--- config.mk ---
export PLATFORM = ihp-sg13g2
export DESIGN_NAME = poly_sine_mixer
export DESIGN_NICKNAME = d
export VERILOG_FILES = /design/src/rtl/poly_sine_mixer.sv
export SDC_FILE = /design/constraint.sdc
export NUM_CORES = 1
export LEC_CHECK = 0
export BUFFER_PORTS_ARGS = -buffer_cell sg13g2_buf_2
export CORE_MARGIN = 20
export CORE_UTILIZATION = 52
export DETAILED_ROUTE_END_ITERATION = 10
export PLACE_DENSITY = 0.79
export SLEW_MARGIN = 20
export SYNTH_ARGS = -nofsm -noshare
export SYNTH_HDL_FRONTEND = slang
export SYNTH_SLANG_ARGS = --single-unit
--- constraint.sdc ---
create_clock -name clk_in -period 1.49 [get_ports clk_in]
set_input_delay 0.298 -clock clk_in [delete_from_list [all_inputs] [get_ports clk_in]]
set_output_delay 0.298 -clock clk_in [all_outputs]
set_load 0.02 [all_outputs]
--- src/rtl/poly_sine_mixer.sv ---
// ============================================================================
// Module      : poly_sine_mixer
// Description : Snapshots 8 voice phases/gates per sample tick, looks each up
//               in a shared quarter-wave sine ROM and emits the scaled sum.
// Revision    : 1.0 - initial release
// ============================================================================
`default_nettype none

module poly_sine_mixer #(
    parameter int NUM_VOICES = 8,
    parameter int GAIN_SHIFT = 3
) (
    input  logic                     clk_in,
    input  logic                     rst_in,
    input  logic                     sample_tick_in,
    input  logic [NUM_VOICES-1:0]    gate_in,
    input  logic [31:0]              phase_value_in [NUM_VOICES-1:0],
    output logic signed [15:0]       sample_out,
    output logic                     sample_valid_out,
    output logic                     busy_out,
    output logic                     overrun_out
);

    localparam int c_voice_w = $clog2(NUM_VOICES);
    localparam logic [c_voice_w-1:0] c_last_voice = c_voice_w'(NUM_VOICES - 1);
    localparam logic [c_voice_w-1:0] c_drain_last = c_voice_w'(2);

    // Quarter-wave entry q[k] = round(32767*sin(pi*(2k+1)/1024)) from a Q30
    // Taylor series; evaluated only at elaboration time.
    function automatic logic [15:0] sine_q(input int k);
        longint x;
        longint x2;
        longint term;
        longint sum;
        x    = (64'sd3373259426 * longint'(2 * k + 1)) / 64'sd1024;
        x2   = ((x * x) + (64'sd1 <<< 29)) >>> 30;
        term = x;
        sum  = x;
        for (int n = 1; n <= 10; n++) begin
            term = -(((term * x2) + (64'sd1 <<< 29)) >>> 30) / longint'((2 * n) * (2 * n + 1));
            sum  = sum + term;
        end
        return 16'((sum * 64'sd32767 + (64'sd1 <<< 29)) >>> 30);
    endfunction

    logic [15:0] w_rom [0:255];

    for (genvar gk = 0; gk < 256; gk++) begin : g_rom
        localparam logic [15:0] c_q = sine_q(gk);
        assign w_rom[gk] = c_q;
    end

    // Only the top 10 phase bits address the table.
    logic [NUM_VOICES*10-1:0] w_idx_all;
    logic [NUM_VOICES*22-1:0] w_unused_phase_lo;

    for (genvar gv = 0; gv < NUM_VOICES; gv++) begin : g_snap
        assign w_idx_all[gv*10 +: 10]         = phase_value_in[gv][31:22];
        assign w_unused_phase_lo[gv*22 +: 22] = phase_value_in[gv][21:0];
    end

    typedef enum logic [1:0] {
        S_IDLE  = 2'd0,
        S_RUN   = 2'd1,
        S_DRAIN = 2'd2,
        S_OUT   = 2'd3
    } state_t;

    state_t                   r_state;
    logic [c_voice_w-1:0]     r_cnt;
    logic [NUM_VOICES*10-1:0] r_idx_all;
    logic [NUM_VOICES-1:0]    r_gate;

    logic                     r_a_valid;
    logic [7:0]               r_a_addr;
    logic                     r_a_neg;
    logic                     r_a_gate;
    logic                     r_b_valid;
    logic [15:0]              r_b_data;
    logic                     r_b_neg;
    logic                     r_b_gate;
    logic                     r_c_valid;
    logic signed [15:0]       r_c_val;
    logic signed [19:0]       r_acc;

    logic [9:0]               w_cur_idx;
    logic signed [15:0]       w_b_signed;
    logic signed [19:0]       w_shifted;
    logic signed [15:0]       w_sat;

    always_comb begin
        w_cur_idx = '0;
        for (int v = 0; v < NUM_VOICES; v++) begin
            if (r_cnt == c_voice_w'(v)) begin
                w_cur_idx = r_idx_all[v*10 +: 10];
            end
        end
    end

    assign w_b_signed = signed'(r_b_data);
    assign w_shifted  = r_acc >>> GAIN_SHIFT;

    always_comb begin
        w_sat = w_shifted[15:0];
        if (w_shifted > 20'sd32767) begin
            w_sat = 16'sh7FFF;
        end else if (w_shifted < -20'sd32768) begin
            w_sat = 16'sh8000;
        end
    end

    always_ff @(posedge clk_in) begin
        if (rst_in) begin
            r_state          <= S_IDLE;
            r_cnt            <= '0;
            r_idx_all        <= '0;
            r_gate           <= '0;
            r_a_valid        <= 1'b0;
            r_a_addr         <= '0;
            r_a_neg          <= 1'b0;
            r_a_gate         <= 1'b0;
            r_b_valid        <= 1'b0;
            r_b_data         <= '0;
            r_b_neg          <= 1'b0;
            r_b_gate         <= 1'b0;
            r_c_valid        <= 1'b0;
            r_c_val          <= '0;
            r_acc            <= '0;
            sample_out       <= '0;
            sample_valid_out <= 1'b0;
            busy_out         <= 1'b0;
            overrun_out      <= 1'b0;
        end else begin
            r_a_valid        <= 1'b0;
            r_b_valid        <= r_a_valid;
            r_b_data         <= w_rom[r_a_addr];
            r_b_neg          <= r_a_neg;
            r_b_gate         <= r_a_gate;
            r_c_valid        <= r_b_valid;
            r_c_val          <= !r_b_gate ? 16'sd0 : (r_b_neg ? -w_b_signed : w_b_signed);
            sample_valid_out <= 1'b0;

            if (r_c_valid) begin
                r_acc <= r_acc + {{4{r_c_val[15]}}, r_c_val};
            end

            if (sample_tick_in && (r_state != S_IDLE)) begin
                overrun_out <= 1'b1;
            end

            case (r_state)
                S_IDLE: begin
                    if (sample_tick_in) begin
                        r_idx_all <= w_idx_all;
                        r_gate    <= gate_in;
                        r_acc     <= '0;
                        r_cnt     <= '0;
                        busy_out  <= 1'b1;
                        r_state   <= S_RUN;
                    end
                end
                S_RUN: begin
                    // Odd quadrants walk the quarter table backwards.
                    r_a_valid <= 1'b1;
                    r_a_addr  <= w_cur_idx[8] ? ~w_cur_idx[7:0] : w_cur_idx[7:0];
                    r_a_neg   <= w_cur_idx[9];
                    r_a_gate  <= r_gate[r_cnt];
                    r_cnt     <= r_cnt + 1'b1;
                    if (r_cnt == c_last_voice) begin
                        r_cnt   <= '0;
                        r_state <= S_DRAIN;
                    end
                end
                S_DRAIN: begin
                    r_cnt <= r_cnt + 1'b1;
                    if (r_cnt == c_drain_last) begin
                        r_state <= S_OUT;
                    end
                end
                S_OUT: begin
                    sample_out       <= w_sat;
                    sample_valid_out <= 1'b1;
                    busy_out         <= 1'b0;
                    r_state          <= S_IDLE;
                end
                default: r_state <= S_IDLE;
            endcase
        end
    end

endmodule

`default_nettype wire
## Word level (Yosys, flattened, before mapping)

Memories as Yosys holds them, arrays and structs flattened. A register that Yosys moved wholly into a read port is not among the register bits.
Index checks and enable logic that the tools add are counted.

- Memories kept: 1
- Logic and storage cells: 80
- Output and inout bits: 19
- Bits in registers: 163
- Memory bits (read-only): 4096

- Eq/ne operators: 13
- Bitwise logic cells: 3
- Reduce and logical (&&, ||, !) cells: 11
- $lt $le $gt $ge: 3
- Muxes and demuxes: 28
- Add/sub/neg operators: 3

Memories:

| memory | depth | width | read ports | clocked after Yosys merged registers in | write ports | RTL line | source |
|---|---|---|---|---|---|---|---|
| (no name shown) | 256 | 16 | 1 | 1 | 0 | 136 | `r_b_data <= w_rom[r_a_addr];` |

Operators by type and width:

| kind | number |
|---|---|
| 10-bit two-way mux | 8 |
| 20-bit two-way mux | 3 |
| 16-bit two-way mux | 3 |
| 20-bit adder | 1 |
| 17-bit by 16-bit greater-than comparator with 1-bit output (second input constant) | 1 |
| 17-bit by 16-bit < comparator with 1-bit output (second input constant) | 1 |
| 16-bit negation | 1 |
| 3-bit equality test (second input constant) | 4 |
| 8-bit NOT with 9-bit output | 1 |
| 3-bit case mux with 3 select lines | 1 |
| 8-bit two-way mux | 1 |
| 8-bit NOT | 1 |
| 2-bit case mux with 4 select lines | 1 |
| 3-bit by 2-bit equality test with 1-bit output (second input constant) | 2 |
| 2-bit two-way mux | 3 |
| 3-bit two-way mux | 2 |
| 2-bit inequality test (second input constant) | 3 |
| 2-bit AND reduction | 3 |
| 2-bit equality test (second input constant) | 2 |
| 3-bit by 4-bit < comparator with 1-bit output (second input constant) | 1 |
| 1-bit two-way mux | 4 |
| 2-bit nonzero test | 2 |
| 3-bit by 1-bit adder with 3-bit output (second input constant) | 1 |
| 1-bit binary-select mux with 3-bit select | 1 |
| other kinds (10) | 10 |

## Logic depth before layout (Yosys ltp)

Gate-level depths: netlist of the first run.

- Word-level depth: 11
- Mapped depth: 13
- Gate-level depth less buffers: 10

## Worst setup path after synthesis of the first run

No wires, ideal clock.

- Path type: flip-flop to flip-flop
- From: register r_c_val[1]
- To: register r_acc[15]
- Clock period less this slack: 1623 ps
- Stages on the path, launching flop included: 13
- Setup slack: -133 ps
- Arrival time: 1501 ps
- Data required time: 1368 ps
- Setup time: 122 ps
- Cells stage by stage: dfrbpq_1 -> buf_16 -> a22oi_1 -> nor4_2 -> nor2_2 -> a221oi_1 -> or2_1 -> a221oi_1 -> or3_2 -> buf_4 -> nand3_1 -> a21oi_2 -> mux2_1

- Longest elaborated chain between the ends: 4

RTL lines:

| item | RTL line | source |
|---|---|---|
| start, declared | 83 | `logic signed [15:0] r_c_val;` |
| start signal, assigned | 140 | `r_c_val <= !r_b_gate ? 16'sd0 : (r_b_neg ? -w_b_signed : w_b_signed);` |
| 20-bit adder * | 144 | `r_acc <= r_acc + {{4{r_c_val[15]}}, r_c_val};` |
| 20-bit two-way mux * | 143 | `if (r_c_valid) begin` |
| 20-bit two-way mux | 153 | `if (sample_tick_in) begin` |
| 20-bit two-way mux * | 151 | `case (r_state)` |
| end signal, assigned | 144 |  |
| end, declared | 84 | `logic signed [19:0] r_acc;` |

Every way passes the cells marked *; elsewhere a longest branch is shown, timed or not.
A chain may end at the register's enable or synchronous reset.

## Worst setup path after layout of the first run

- From: register r_acc[1]
- To: register r_acc[17]

- Longest elaborated chain between the ends: 4

RTL lines:

| item | RTL line |
|---|---|
| 20-bit adder * | 144 |
| 20-bit two-way mux * | 143 |
| 20-bit two-way mux | 153 |
| 20-bit two-way mux * | 151 |

Marked as above.

==> Flow_metrics.wiki, run 1 <==
{| class="wikitable"
! Metric !! Value
|-
| Result of the run || finished with violations
|-
| Violations in the final reports || max-fanout violations, negative setup slack
|-
| Commonest non-fill, non-tap cell in the layout || buf_1
|-
| Worst min-delay path category || input port to register
|-
| Yosys warning total || 1
|-
| CTS root buf || buf_8
|-
| Cell total after placement || 2310
|-
| Setup repair after global routing missed its margin || true
|-
| Number of violations reported at the end of detailed-routing iteration 0 || 1563
|-
| DRC violation count after routing || 0
|-
| Critical Path RT || 1750 ps
|-
| Hold Violations, Final || 0
|-
| Gate power share || a little over a fifth
|-
| Maximum number of pins on one net before global-route repair || 17
|-
| Number of fill cells || 2113
|-
| Overall power consumption || 15.0 mW
|-
| Crit path DAT || approximately 1900 ps
|-
| Portion of total power attributed to sequential cells || between 40% and 50%
|-
| FF-to-FF End || r_acc[17]
|-
| Synthesis-to-layout area growth || 29.9%
|-
| Vias per cell || 6.51
|-
| Clock group share of total power || between 30% and 40%
|-
| Worst-case setup margin in the final layout || -193 ps
|-
| Startpoint of the most critical register-to-register path || r_acc[1]
|-
| Gate Count Post-Synth || 1791
|-
| WHS Endpoint || r_idx_all[35]
|-
| Post-route clock period utilization || 113%
|-
| Post-Layout Cell Count || about 2400
|-
| Synthesis-stage register bit count || 178
|-
| Leakage component of the power || 1050 nW
|-
| Total wirelength of the detailed-routed design || ~66000 µm
|-
| Internal portion of total power || 11.4 mW
|-
| Antenna violations before repair || 0
|-
| Worst path cell trace || a22oi_1 -> nor4_2 -> nor2_2 -> a221oi_1 -> or2_1 -> a221oi_1 -> buf_2 -> nor3_2 -> buf_2 -> o21ai_1 -> and3_1 -> nor3_2
|-
| Number of iterations in the first detailed-routing pass || 5
|-
| Number of rows created at floorplan || 55
|-
| Initial Util || 53.6%
|-
| Slowest stage cell on the critical path || dfrbpq_2
|-
| Final antenna diode count || 0
|-
| Crit end category || register
|-
| Startpoint Class || register
|-
| Largest fanout on the critical path || 4
|-
| Number of max-capacitance violations reported || 0
|-
| Most used flip-flop cell after synthesis || dfrbpq_1
|-
| Final HPWL from detailed placement || about 50000 µm
|-
| Mapped Area || 0.0237 mm²
|-
| Antenna viol nets, final || 0
|-
| Number of stages on the worst hold path || 3
|-
| H-tree level count || 5
|-
| DIE HEIGHT || 254 µm
|-
| Last weighted congestion value of the routability-driven placer || 0.640
|-
| Max Slew Vio Count || 0
|-
| Gr usage total || 13.1%
|-
| Post-CTS Hold Fix Bufs || 0
|-
| Ratio of cells with drive above 1 in the final layout || 18.6%
|-
| Floorplan core area || between 0.04 and 0.05 mm²
|-
| Number of sinks handled by clock tree synthesis || 178
|-
| Total grt overflow || 0
|-
| R2R Setup Slk || -190 ps
|-
| Overall via count from detail_route || roughly 16000
|-
| Die area || 0.0643 mm²
|-
| Pins over their fanout limit || 1
|-
| Switching share of power || 24.1%
|-
| Transition time at the pin with the least slew margin || 295 ps
|-
| Setup clock skew after layout || 23.0 ps
|-
| Maximum single-stage delay on the critical path || 190 ps
|-
| Synthesized area per cell || between 10 and 15 µm²
|-
| Path depth of the worst reg2reg path || 12
|-
| Vias in the first global route || between 10000 and 15000
|-
| Buffers on Ports || 109
|-
| Die width || 254 µm
|-
| Clock latency on the worst-skew pair || 380 ps
|-
| Maximum buffer depth of the clock tree || 3
|-
| Portion of the post-synthesis area used by sequential elements || roughly 37%
|-
| Count of unique library cells instantiated by Yosys || 39
|-
| Number of failing setup endpoints in the final timing report || 10
|-
| Post-layout minimum cycle time || 1680 ps
|-
| Clock edge transition at the registers on the reported setup and hold paths || 30 ps
|-
| Type of the setup path with the least slack || register to register
|-
| Slew headroom || 88.2%
|-
| Highest achievable clock rate || 594 MHz
|-
| TritonCTS clock tree || done
|-
| Net switching power || 3.62 mW
|-
| Routed WL per cell || approximately 28 µm
|-
| Total clock buffers created by CTS || 49
|-
| Most frequent cells in the layout || buf_1, nand2_1, a21oi_1
|-
| Tap cells || 0
|-
| Cell Pwr Density || 486 mW/mm²
|-
| Hold wc startpoint || phase_value_in[123]
|-
| IO Pins || between 200 and 300
|-
| Net count, final || 2654
|-
| IR Drop Worst-Case VDD || 24000 µV
|-
| Wire length of the first global-routing pass || 100000 µm
|}
## worst max path at each step
stage	from	to	slack [ps]	depth (start not counted)
after floorplan	r_acc[2]	r_acc[16]	-80	12
after global placement	r_acc[2]	r_acc[18]	-160	11
after detailed placement	r_acc[2]	r_acc[19]	-200	11
after CTS	r_acc[1]	r_acc[18]	-120	12
after global routing	r_acc[1]	r_acc[17]	-350	12
final	r_acc[1]	r_acc[17]	-190	12
## cell usage after synthesis (2+ instances only)
cell / instances / area (µm²)
buf_2: 43 / 390
a21o_1: 21 / 267
a221oi_1: 66 / 958
nor4_1: 13 / 142
nand3b_1: 2 / 25.4
nor3_2: 2 / 32.7
or2_1: 9 / 81.6
and2_1: 20 / 181
buf_4: 8 / 116
nand2_1: 312 / 2260
and3_1: 6 / 76.2
nor2b_1: 21 / 191
mux4_1: 13 / 495
nand3_1: 26 / 236
o21ai_1: 195 / 1770
nand2b_1: 22 / 200
a22oi_1: 43 / 466
nor2_1: 197 / 1430
xnor2_1: 28 / 406
dfrbpq_1: 178 / 8720
or3_1: 3 / 38.1
buf_8: 12 / 283
buf_1: 153 / 1110
xor2_1: 21 / 305
a21oi_1: 268 / 2430
mux2_1: 16 / 290
nor4_2: 4 / 87.1
nor3_1: 35 / 318
inv_1: 40 / 218
nand4_1: 3 / 32.7
a21oi_2: 3 / 43.5
## power by group through the flow
stage	logic, mW	registers, mW	clock network [mW]
after CTS	2.91	6.91	4.84
after detailed placement	2.83	6.96	0
final	3.25	6.92	4.80
after global routing	3.47	6.94	5.06
after global placement	2.77	6.95	0
after floorplan	1.71	6.90	0
## cell type report
class | count | area, µm² | area share (%)
inverters | 40 | 227 | 0.736
repair buffers | 585 | 5700 | 18.5
flip-flops and latches | 178 | 8750 | 28.4
tie cells | 178 | 1290 | 4.19
multi-input cells | 1355 | 13300 | 43.1
clock inverters | 14 | 76.2 | 0.247
clock buffers | 49 | 1500 | 4.88
## metal layers
| layer | vias up | GRT usage, % | wire length (µm) |
|---|---|---|---|
| Metal3 | 1226 | 19.9 | 27300 |
| Metal5 | - | 0.139 | 818 |
| Metal2 | 6940 | 32.4 | 29700 |
| Metal1 | 7344 | - | - |
| Metal4 | 96 | 1.56 | 8380 |
## worst max-delay path, delay by kind of cell (launching register included)
kind                   cells  cell delay, ps
DFF                        1             190
AOI/OAI and AO/OA          4             440
buffers and inverters      2             250
and+or+nand+nor            6             670
## logic make-up after synthesis
logic type                Yosys count  share of synthesized area [%]
DFF                               178                           36.7
buffers and inverters             257                           9.11
and+or+nand+nor                   681                           22.8
xor gates and xnor gates           49                           3.00
other                               1                         0.0306
AOI/OAI and AO/OA                 596                           25.0
muxes                              29                           3.31
## through the flow
stage	setup TNS [ps]	util [%]	hold WS [ps]	cell area [µm²]	setup WS (ps)
after global placement	-1520	63.3	250	28100	-159
after floorplan	-322	-	246	25000	-76.9
after CTS	-735	67.7	61.9	30000	-119
after detailed placement	-2230	63.3	255	28100	-198
after global routing	-3350	69.6	51.7	30800	-345
final	-1180	69.6	97.1	30800	-193
## flip-flops by register name, summed over array words and instances, names as in the netlist
| name | cells |
|---|---|
| r_a_neg | 1 |
| r_a_addr | 8 |
| r_a_valid | 1 |
| r_gate | 8 |
| r_cnt | 3 |
| r_b_data | 15 |
| r_c_val | 16 |
| r_a_gate | 1 |
| r_c_valid | 1 |
| r_b_valid | 1 |
| r_idx_all | 80 |
| busy_out | 1 |
| r_state | 2 |
| sample_out | 16 |
| r_b_neg | 1 |
| r_b_gate | 1 |
| overrun_out | 1 |
| r_acc | 20 |
| sample_valid_out | 1 |
## what timing repair did
| action | 4_1_cts | 5_1_grt |
|---|---|---|
| pin swaps | 29 | 67 |
| endpoints found under the setup margin | 25 | 35 |
| setup buffers | 9 | 22 |
| resized for setup | 76 | 137 |
(Power assumes the default switching activity.)
==> run 2: changes to the inputs <==
--- a/config.mk
+++ b/config.mk
@@ -7,9 +7,9 @@
 export LEC_CHECK = 0
 export BUFFER_PORTS_ARGS = -buffer_cell sg13g2_buf_2
 export CORE_MARGIN = 20
-export CORE_UTILIZATION = 52
+export CORE_UTILIZATION = 58
 export DETAILED_ROUTE_END_ITERATION = 10
-export PLACE_DENSITY = 0.79
+export PLACE_DENSITY = 0.84
 export SLEW_MARGIN = 20
 export SYNTH_ARGS = -nofsm -noshare
 export SYNTH_HDL_FRONTEND = slang
==> constraint.sdc (replaced) <==
create_clock -name clk_in -period 1.8 [get_ports clk_in]
set_input_delay 0.36 -clock clk_in [delete_from_list [all_inputs] [get_ports clk_in]]
set_output_delay 0.36 -clock clk_in [all_outputs]
set_load 0.02 [all_outputs]
==> Flow_metrics.wiki, run 2 (synthesized netlist as in run 1, its figures left out) <==
{| class="wikitable"
! Metric !! Value
|-
| Result of the run || finished with violations
|-
| Violations in the final reports || max-fanout violations, negative setup slack
|-
| Tap cells || 0 (unchanged)
|-
| IO Pins || 286 (unchanged)
|-
| Vias in the first global route || 14200 (-3.1%)
|-
| IR Drop Worst-Case VDD || 5510 µV (-77%)
|-
| Floorplan core area || 0.0397 mm² (-10%)
|-
| R2R Setup Slk || -3 ps (+190 ps)
|-
| Overall via count from detail_route || 15100 (-3.3%)
|-
| Worst slack, placed || 5.02 ps (+203 ps)
|-
| Post-CTS Hold Fix Bufs || 0 (unchanged)
|-
| Total clock buffers created by CTS || 49 (unchanged)
|-
| Number of failing setup endpoints in the final timing report || 1 (-9)
|-
| Post-route clock period utilization || 100% (-13 points)
|-
| Antenna viol nets, final || 0 (unchanged)
|-
| Wire length of the first global-routing pass || 96000 µm (-4.2%)
|-
| Busiest metal layer after global routing || Metal2
|-
| Number of max-capacitance violations reported || 0 (unchanged)
|-
| Register containing the most flip-flops in the final layout || r_idx_all
|-
| Most frequent cells in the layout || nand2_1, a21oi_1, buf_1
|-
| Slowest stage cell on the critical path || a221oi_1
|-
| Setup clock skew after layout || 6.67 ps (-16.3 ps)
|-
| Regs by FF count || r_idx_all: 80 flops, r_acc: 20 flops
|-
| Metal2 Use GR || 34.0% (+1.6 points)
|-
| Cell Pwr Density || 422 mW/mm² (-13%)
|-
| Routed WL per cell || 28.0 µm (+1.4%)
|-
| TritonCTS clock tree || done
|-
| Buffers on Ports || 109 (unchanged)
|-
| Synthesis-to-layout area growth || 19.0%
|-
| Vias per cell || 6.74 (+3.6%)
|-
| Highest achievable clock rate || 555 MHz (-6.6%)
|-
| Crit path DAT || 2050 ps (+110 ps)
|-
| Hold wc startpoint || phase_value_in[185]
|-
| Post-layout minimum cycle time || 1800 ps (+119 ps)
|-
| Detailed-routed wire length on Metal4 || 8080 µm (-3.6%)
|-
| Ratio of cells with drive above 1 in the final layout || 11.0% (-7.6 points)
|-
| Hold slack || 162 ps (+65.2 ps)
|-
| Antenna violations before repair || 0 (unchanged)
|-
| Number of stages on the worst hold path || 3 (unchanged)
|-
| DRC violation count after routing || 0 (unchanged)
|-
| Final antenna diode count || 0 (unchanged)
|-
| WHS Endpoint || r_idx_all[53]
|-
| Initial Util || 59.8% (+6.2 points)
|-
| Total wirelength of the detailed-routed design || 62700 µm (-5.2%)
|-
| Worst path top cell family by delay || compound AO/OA/AOI/OAI gates
|-
| DIE HEIGHT || 242 µm (-4.5%)
|-
| Leakage component of the power || 878 nW (-17%)
|-
| Crit end category || register
|-
| CTS root buf || buf_8
|-
| Total length of routed Metal3 wires || 25700 µm (-5.8%)
|-
| Last weighted congestion value of the routability-driven placer || 0.669 (+4.5%)
|-
| Clock latency on the worst-skew pair || 370 ps (about the same)
|-
| Maximum single-stage delay on the critical path || 240 ps (+50 ps)
|-
| Largest fanout on the critical path || 6 (+2)
|-
| Path depth of the worst reg2reg path || 11 (-1)
|-
| Startpoint of the most critical register-to-register path || r_c_val[2]
|-
| Setup repair after global routing missed its margin || true
|-
| Transition time at the pin with the least slew margin || 473 ps (+178 ps)
|-
| Number of sinks handled by clock tree synthesis || 178 (unchanged)
|-
| Type of the setup path with the least slack || register to register
|-
| Global routing usage on Metal3 || 20.7% (+0.80 points)
|-
| Max Slew Vio Count || 0 (unchanged)
|-
| Die area || 0.0587 mm² (-8.7%)
|-
| Net count, final || 2496 (-6.0%)
|-
| Die width || 242 µm (-4.5%)
|-
| Worst path cell trace || a21oi_2 -> o21ai_1 -> nor2_2 -> a221oi_1 -> or2_1 -> a221oi_1 -> nor3_2 -> buf_2 -> o21ai_1 -> a21oi_2 -> mux2_1
|-
| Clock edge transition at the registers on the reported setup and hold paths || 30 ps (about the same)
|-
| H-tree level count || 5 (unchanged)
|-
| CP startpoint || r_c_val[2]
|-
| Crit path buf inv count || 1 (-1)
|-
| Slew headroom || 81.1% (-7.1 points)
|-
| Commonest non-fill, non-tap cell in the layout || nand2_1
|-
| Flip-flop count of the largest register, all copies and words added || 80 (unchanged)
|-
| Hold Violations, Final || 0 (unchanged)
|-
| Worst min-delay path category || input port to register
|-
| Final HPWL from detailed placement || 48200 µm (-4.4%)
|-
| FF-to-FF End || r_acc[15]
|-
| Maximum buffer depth of the clock tree || 3 (unchanged)
|-
| Total routed wire length on the Metal2 layer || 27800 µm (-6.4%)
|-
| Critical Path RT || 2050 ps (+300 ps)
|-
| Number of iterations in the first detailed-routing pass || 5 (unchanged)
|-
| Maximum number of pins on one net before global-route repair || 17 (unchanged)
|-
| Pins over their fanout limit || 1 (unchanged)
|-
| Setup TNS || -2.56 ps (+1180 ps)
|-
| Number of violations reported at the end of detailed-routing iteration 0 || 1821 (+17%)
|-
| Worst-case setup margin in the final layout || -2.56 ps (+191 ps)
|-
| Number of rows created at floorplan || 52 (-5.5%)
|-
| Metal4 Track Usage GR || 2.10% (+0.55 points)
|-
| Total grt overflow || 0 (unchanged)
|-
| Startpoint Class || register
|-
| Gr usage total || 13.9% (+0.75 points)
|}
## run 2: per-stage QoR
| stage | utilization (%) | total power, mW | cell area [µm²] | std cells |
|---|---|---|---|---|
| floorplan | - | 7.13 | 25000 | 1968 |
| global placement | 66.9 | 7.83 | 26600 | 2171 |
| detailed placement | 66.9 | 7.88 | 26600 | 2171 |
| CTS | 70.9 | 11.8 | 28200 | 2236 |
| global route | 71.1 | 12.3 | 28300 | 2241 |
| finish | 71.1 | 11.9 | 28300 | 2241 |
## run 2: cell type report
class,count,area (µm²)
Timing Repair Buffer,427,3540
Clock inverter,14,76.2
Clock buffer,49,1500
Tie cell,178,1290
Sequential cell,178,8730
Inverter,40,220
Multi-Input combinational cell,1355,12900
Fill cell,1901,11500
## run 2: worst max-delay path by stage
| stage | slack [ps] | depth (start not counted) | end |
|---|---|---|---|
| 4_1_cts | 20 | 10 | r_acc[16] |
| 6_report | -3 | 11 | r_acc[15] |
| 3_3_place_gp | 90 | 10 | r_acc[15] |
| 5_1_grt | -100 | 11 | r_acc[15] |
| 2_1_floorplan | 180 | 12 | r_acc[15] |
| 3_5_place_dp | 5 | 10 | r_acc[16] |
## run 2: where the power goes
part | switching [mW] | internal (mW) | total (mW)
Combinational | 1.45 | 0.815 | 2.26
Clock | 1.27 | 2.66 | 3.93
Sequential | 0.101 | 5.62 | 5.72
## run 2: worst reg2reg max path: stages, from the launching register on
cell and delay (ps):
dfrbpq_2 220, a21oi_2 80, o21ai_1 180, nor2_2 100
a221oi_1 240, or2_1 130, a221oi_1 130, nor3_2 140
buf_2 130, o21ai_1 80, a21oi_2 90, mux2_1 160
## run 2: repair_timing
item	CTS	global route
pin swaps	1	11
resized for setup	0	22
setup buffers	2	5
setup endpoints to repair	2	14
cloned	0	0
## run 2: routing by layer
layer	up-vias	part of all wire, %
Metal5	-	1.8
Metal4	142	13
Metal3	1255	41
Metal2	6675	44
Metal1	7024	-
==> run 3: changes to the inputs <==
--- a/config.mk
+++ b/config.mk
@@ -7,9 +7,10 @@
 export LEC_CHECK = 0
 export BUFFER_PORTS_ARGS = -buffer_cell sg13g2_buf_2
 export CORE_MARGIN = 20
-export CORE_UTILIZATION = 58
+export CORE_UTILIZATION = 45
 export DETAILED_ROUTE_END_ITERATION = 10
-export PLACE_DENSITY = 0.84
+export PLACE_DENSITY = 0.67
+export SKIP_LAST_GASP = 1
 export SLEW_MARGIN = 20
 export SYNTH_ARGS = -nofsm -noshare
 export SYNTH_HDL_FRONTEND = slang
==> Flow_metrics.wiki, run 3 (synthesized netlist as in run 1, its figures left out) <==
{| class="wikitable"
! Metric !! Value
|-
| Clock edge transition at the registers on the reported setup and hold paths || 30 ps (about the same)
|-
| Worst min-delay path category || input port to register
|-
| Wire length of the first global-routing pass || 94100 µm (-1.9%)
|-
| Post-route clock period utilization || 99.3% (-0.85 points)
|-
| Total wirelength of the detailed-routed design || 61700 µm (-1.6%)
|-
| Slew headroom || 79.3% (-1.9 points)
|-
| DRC violation count after routing || 0 (unchanged)
|-
| Max Slew Vio Count || 0 (unchanged)
|-
| Routed WL per cell || 27.3 µm (-2.5%)
|-
| Highest achievable clock rate || 559 MHz (+0.85%)
|-
| Total clock buffers created by CTS || 49 (unchanged)
|-
| CTS root buf || buf_8
|-
| Worst slack, placed || -82.0 ps (-87.0 ps)
|-
| Clock latency on the worst-skew pair || 370 ps (about the same)
|-
| Busiest metal layer after global routing || Metal2
|-
| Ratio of cells with drive above 1 in the final layout || 11.3% (+0.35 points)
|-
| Final HPWL from detailed placement || 49500 µm (+2.7%)
|-
| Cell Pwr Density || 419 mW/mm² (-0.56%)
|-
| Setup repair after global routing missed its margin || true
|-
| Initial Util || 45.6% (-14 points)
|-
| Post-layout minimum cycle time || 1790 ps (-15.2 ps)
|-
| Result of the run || finished with violations
|-
| DIE HEIGHT || 270 µm (+11%)
|-
| Total grt overflow || 0 (unchanged)
|-
| Number of failing setup endpoints in the final timing report || 0 (-1)
|-
| Violations in the final reports || max-fanout violations
|-
| Overall via count from detail_route || 14300 (-5.2%)
|-
| Metal2 Use GR || 26.5% (-7.5 points)
|-
| Number of max-capacitance violations reported || 0 (unchanged)
|-
| Transition time at the pin with the least slew margin || 520 ps (+47.1 ps)
|-
| Final antenna diode count || 0 (unchanged)
|-
| Flip-flop count of the largest register, all copies and words added || 80 (unchanged)
|-
| Slowest stage cell on the critical path || nor2_1
|-
| TritonCTS clock tree || done
|-
| Maximum number of pins on one net before global-route repair || 17 (unchanged)
|-
| Worst-case setup margin in the final layout || 12.7 ps (+15.2 ps)
|-
| Number of sinks handled by clock tree synthesis || 178 (unchanged)
|-
| Crit end category || register
|-
| Type of the setup path with the least slack || register to register
|-
| IO Pins || 286 (unchanged)
|-
| Largest fanout on the critical path || 8 (+2)
|-
| Number of rows created at floorplan || 60 (+15%)
|-
| Net count, final || 2516 (+0.80%)
|-
| Critical Path RT || 2030 ps (-20 ps)
|-
| Metal4 Track Usage GR || 1.14% (-0.96 points)
|-
| Antenna violations before repair || 0 (unchanged)
|-
| Gr usage total || 11.0% (-2.9 points)
|-
| Worst path cell trace || inv_1 -> buf_1 -> nor2_1 -> buf_1 -> nor2_1 -> nor3_1 -> o21ai_1 -> nor3_1 -> a221oi_1
|-
| Register containing the most flip-flops in the final layout || r_idx_all
|-
| Last weighted congestion value of the routability-driven placer || 0.623 (-6.9%)
|-
| Post-layout utilization of the core || 54.8% (-16 points)
|-
| Die width || 270 µm (+11%)
|-
| Antenna viol nets, final || 0 (unchanged)
|-
| Maximum buffer depth of the clock tree || 3 (unchanged)
|-
| Most frequent cells in the layout || nand2_1, buf_1, a21oi_1
|-
| Crit path DAT || 2010 ps (-40 ps)
|-
| Vias in the first global route || 14000 (-1.0%)
|-
| Setup clock skew after layout || 9.48 ps (+2.81 ps)
|-
| Tap cells || 0 (unchanged)
|-
| Number of violations reported at the end of detailed-routing iteration 0 || 1203 (-34%)
|-
| Worst path top cell family by delay || simple AND/OR/NAND/NOR gates
|-
| Area of all placed cells without fillers || 0.0285 mm² (+0.88%)
|-
| Vias per cell || 6.33 (-6.0%)
|-
| Hold Violations, Final || 0 (unchanged)
|-
| Synthesis-to-layout area growth || 20.1%
|-
| Regs by FF count || r_idx_all: 80 flops, r_acc: 20 flops
|-
| Floorplan core area || 0.0520 mm² (+31%)
|-
| Global routing usage on Metal3 || 17.2% (-3.6 points)
|-
| Maximum single-stage delay on the critical path || 290 ps (+50 ps)
|-
| H-tree level count || 5 (unchanged)
|-
| IR Drop Worst-Case VDD || 11700 µV (+110%)
|-
| Post-CTS Hold Fix Bufs || 0 (unchanged)
|-
| Die area || 0.0727 mm² (+24%)
|-
| Startpoint Class || register
|-
| Leakage component of the power || 1610 nW (+83%)
|-
| Crit path buf inv count || 3 (+2)
|-
| Number of iterations in the first detailed-routing pass || 5 (unchanged)
|-
| Commonest non-fill, non-tap cell in the layout || nand2_1
|-
| Cell area after placement || 0.0268 mm² (+0.79%)
|-
| Pins over their fanout limit || 1 (unchanged)
|-
| Buffers on Ports || 109 (unchanged)
|}
[run 3: per-stage QoR]
stage	setup TNS [ps]	hold WS (ps)	std cells	total power [mW]
after floorplan	0	246	1968	7.13
after global placement	0	249	2192	7.91
after detailed placement	-259	252	2193	7.92
after CTS	0	109	2256	11.9
after global routing	-135	113	2261	12.4
final	0	158	2261	12.0
[run 3: routing by layer]
layer	wire length, µm	share of wire (%)
Metal5	582	0.94
Metal4	5990	9.7
Metal3	26500	43
Metal2	28600	46
[run 3: repair_timing]
item	in CTS	in global routing
pin swaps	1	17
gates resized for setup	2	26
setup buffers	0	5
endpoints found under the setup margin	12	16
[run 3: area by class of cell]
class	instances	area [µm²]
clock buffer	49	1500
sequential	178	8730
multi-input combinational	1355	12900
inverter	40	220
timing repair buffer	447	3770
clock inverter	14	76.2
tie	178	1290
fill	3011	23500
[run 3: final timing paths]
check	from	to	slack (ps)	cells past startpoint
worst max-delay path	r_a_addr[1]	r_b_data[8]	10	9
worst min-delay path	gate_in[0]	r_gate[0]	160	3
worst max register to register	r_a_addr[1]	r_b_data[8]	10	9
worst min register to register	r_b_valid	r_c_valid	250	1
[run 3: power breakdown]
group	total (mW)	switching [mW]	internal, mW
Clock	3.98	1.32	2.66
Sequential	5.71	0.0961	5.62
Combinational	2.26	1.43	0.834
[run 3: worst register-to-register path: cells and delay by family, from the launching register on]
family / cells / stage delay (ps)
DFF: 1 / 200
and+or+nand+nor: 4 / 630
AOI/OAI and AO/OA: 2 / 240
buffers and inverters: 3 / 570
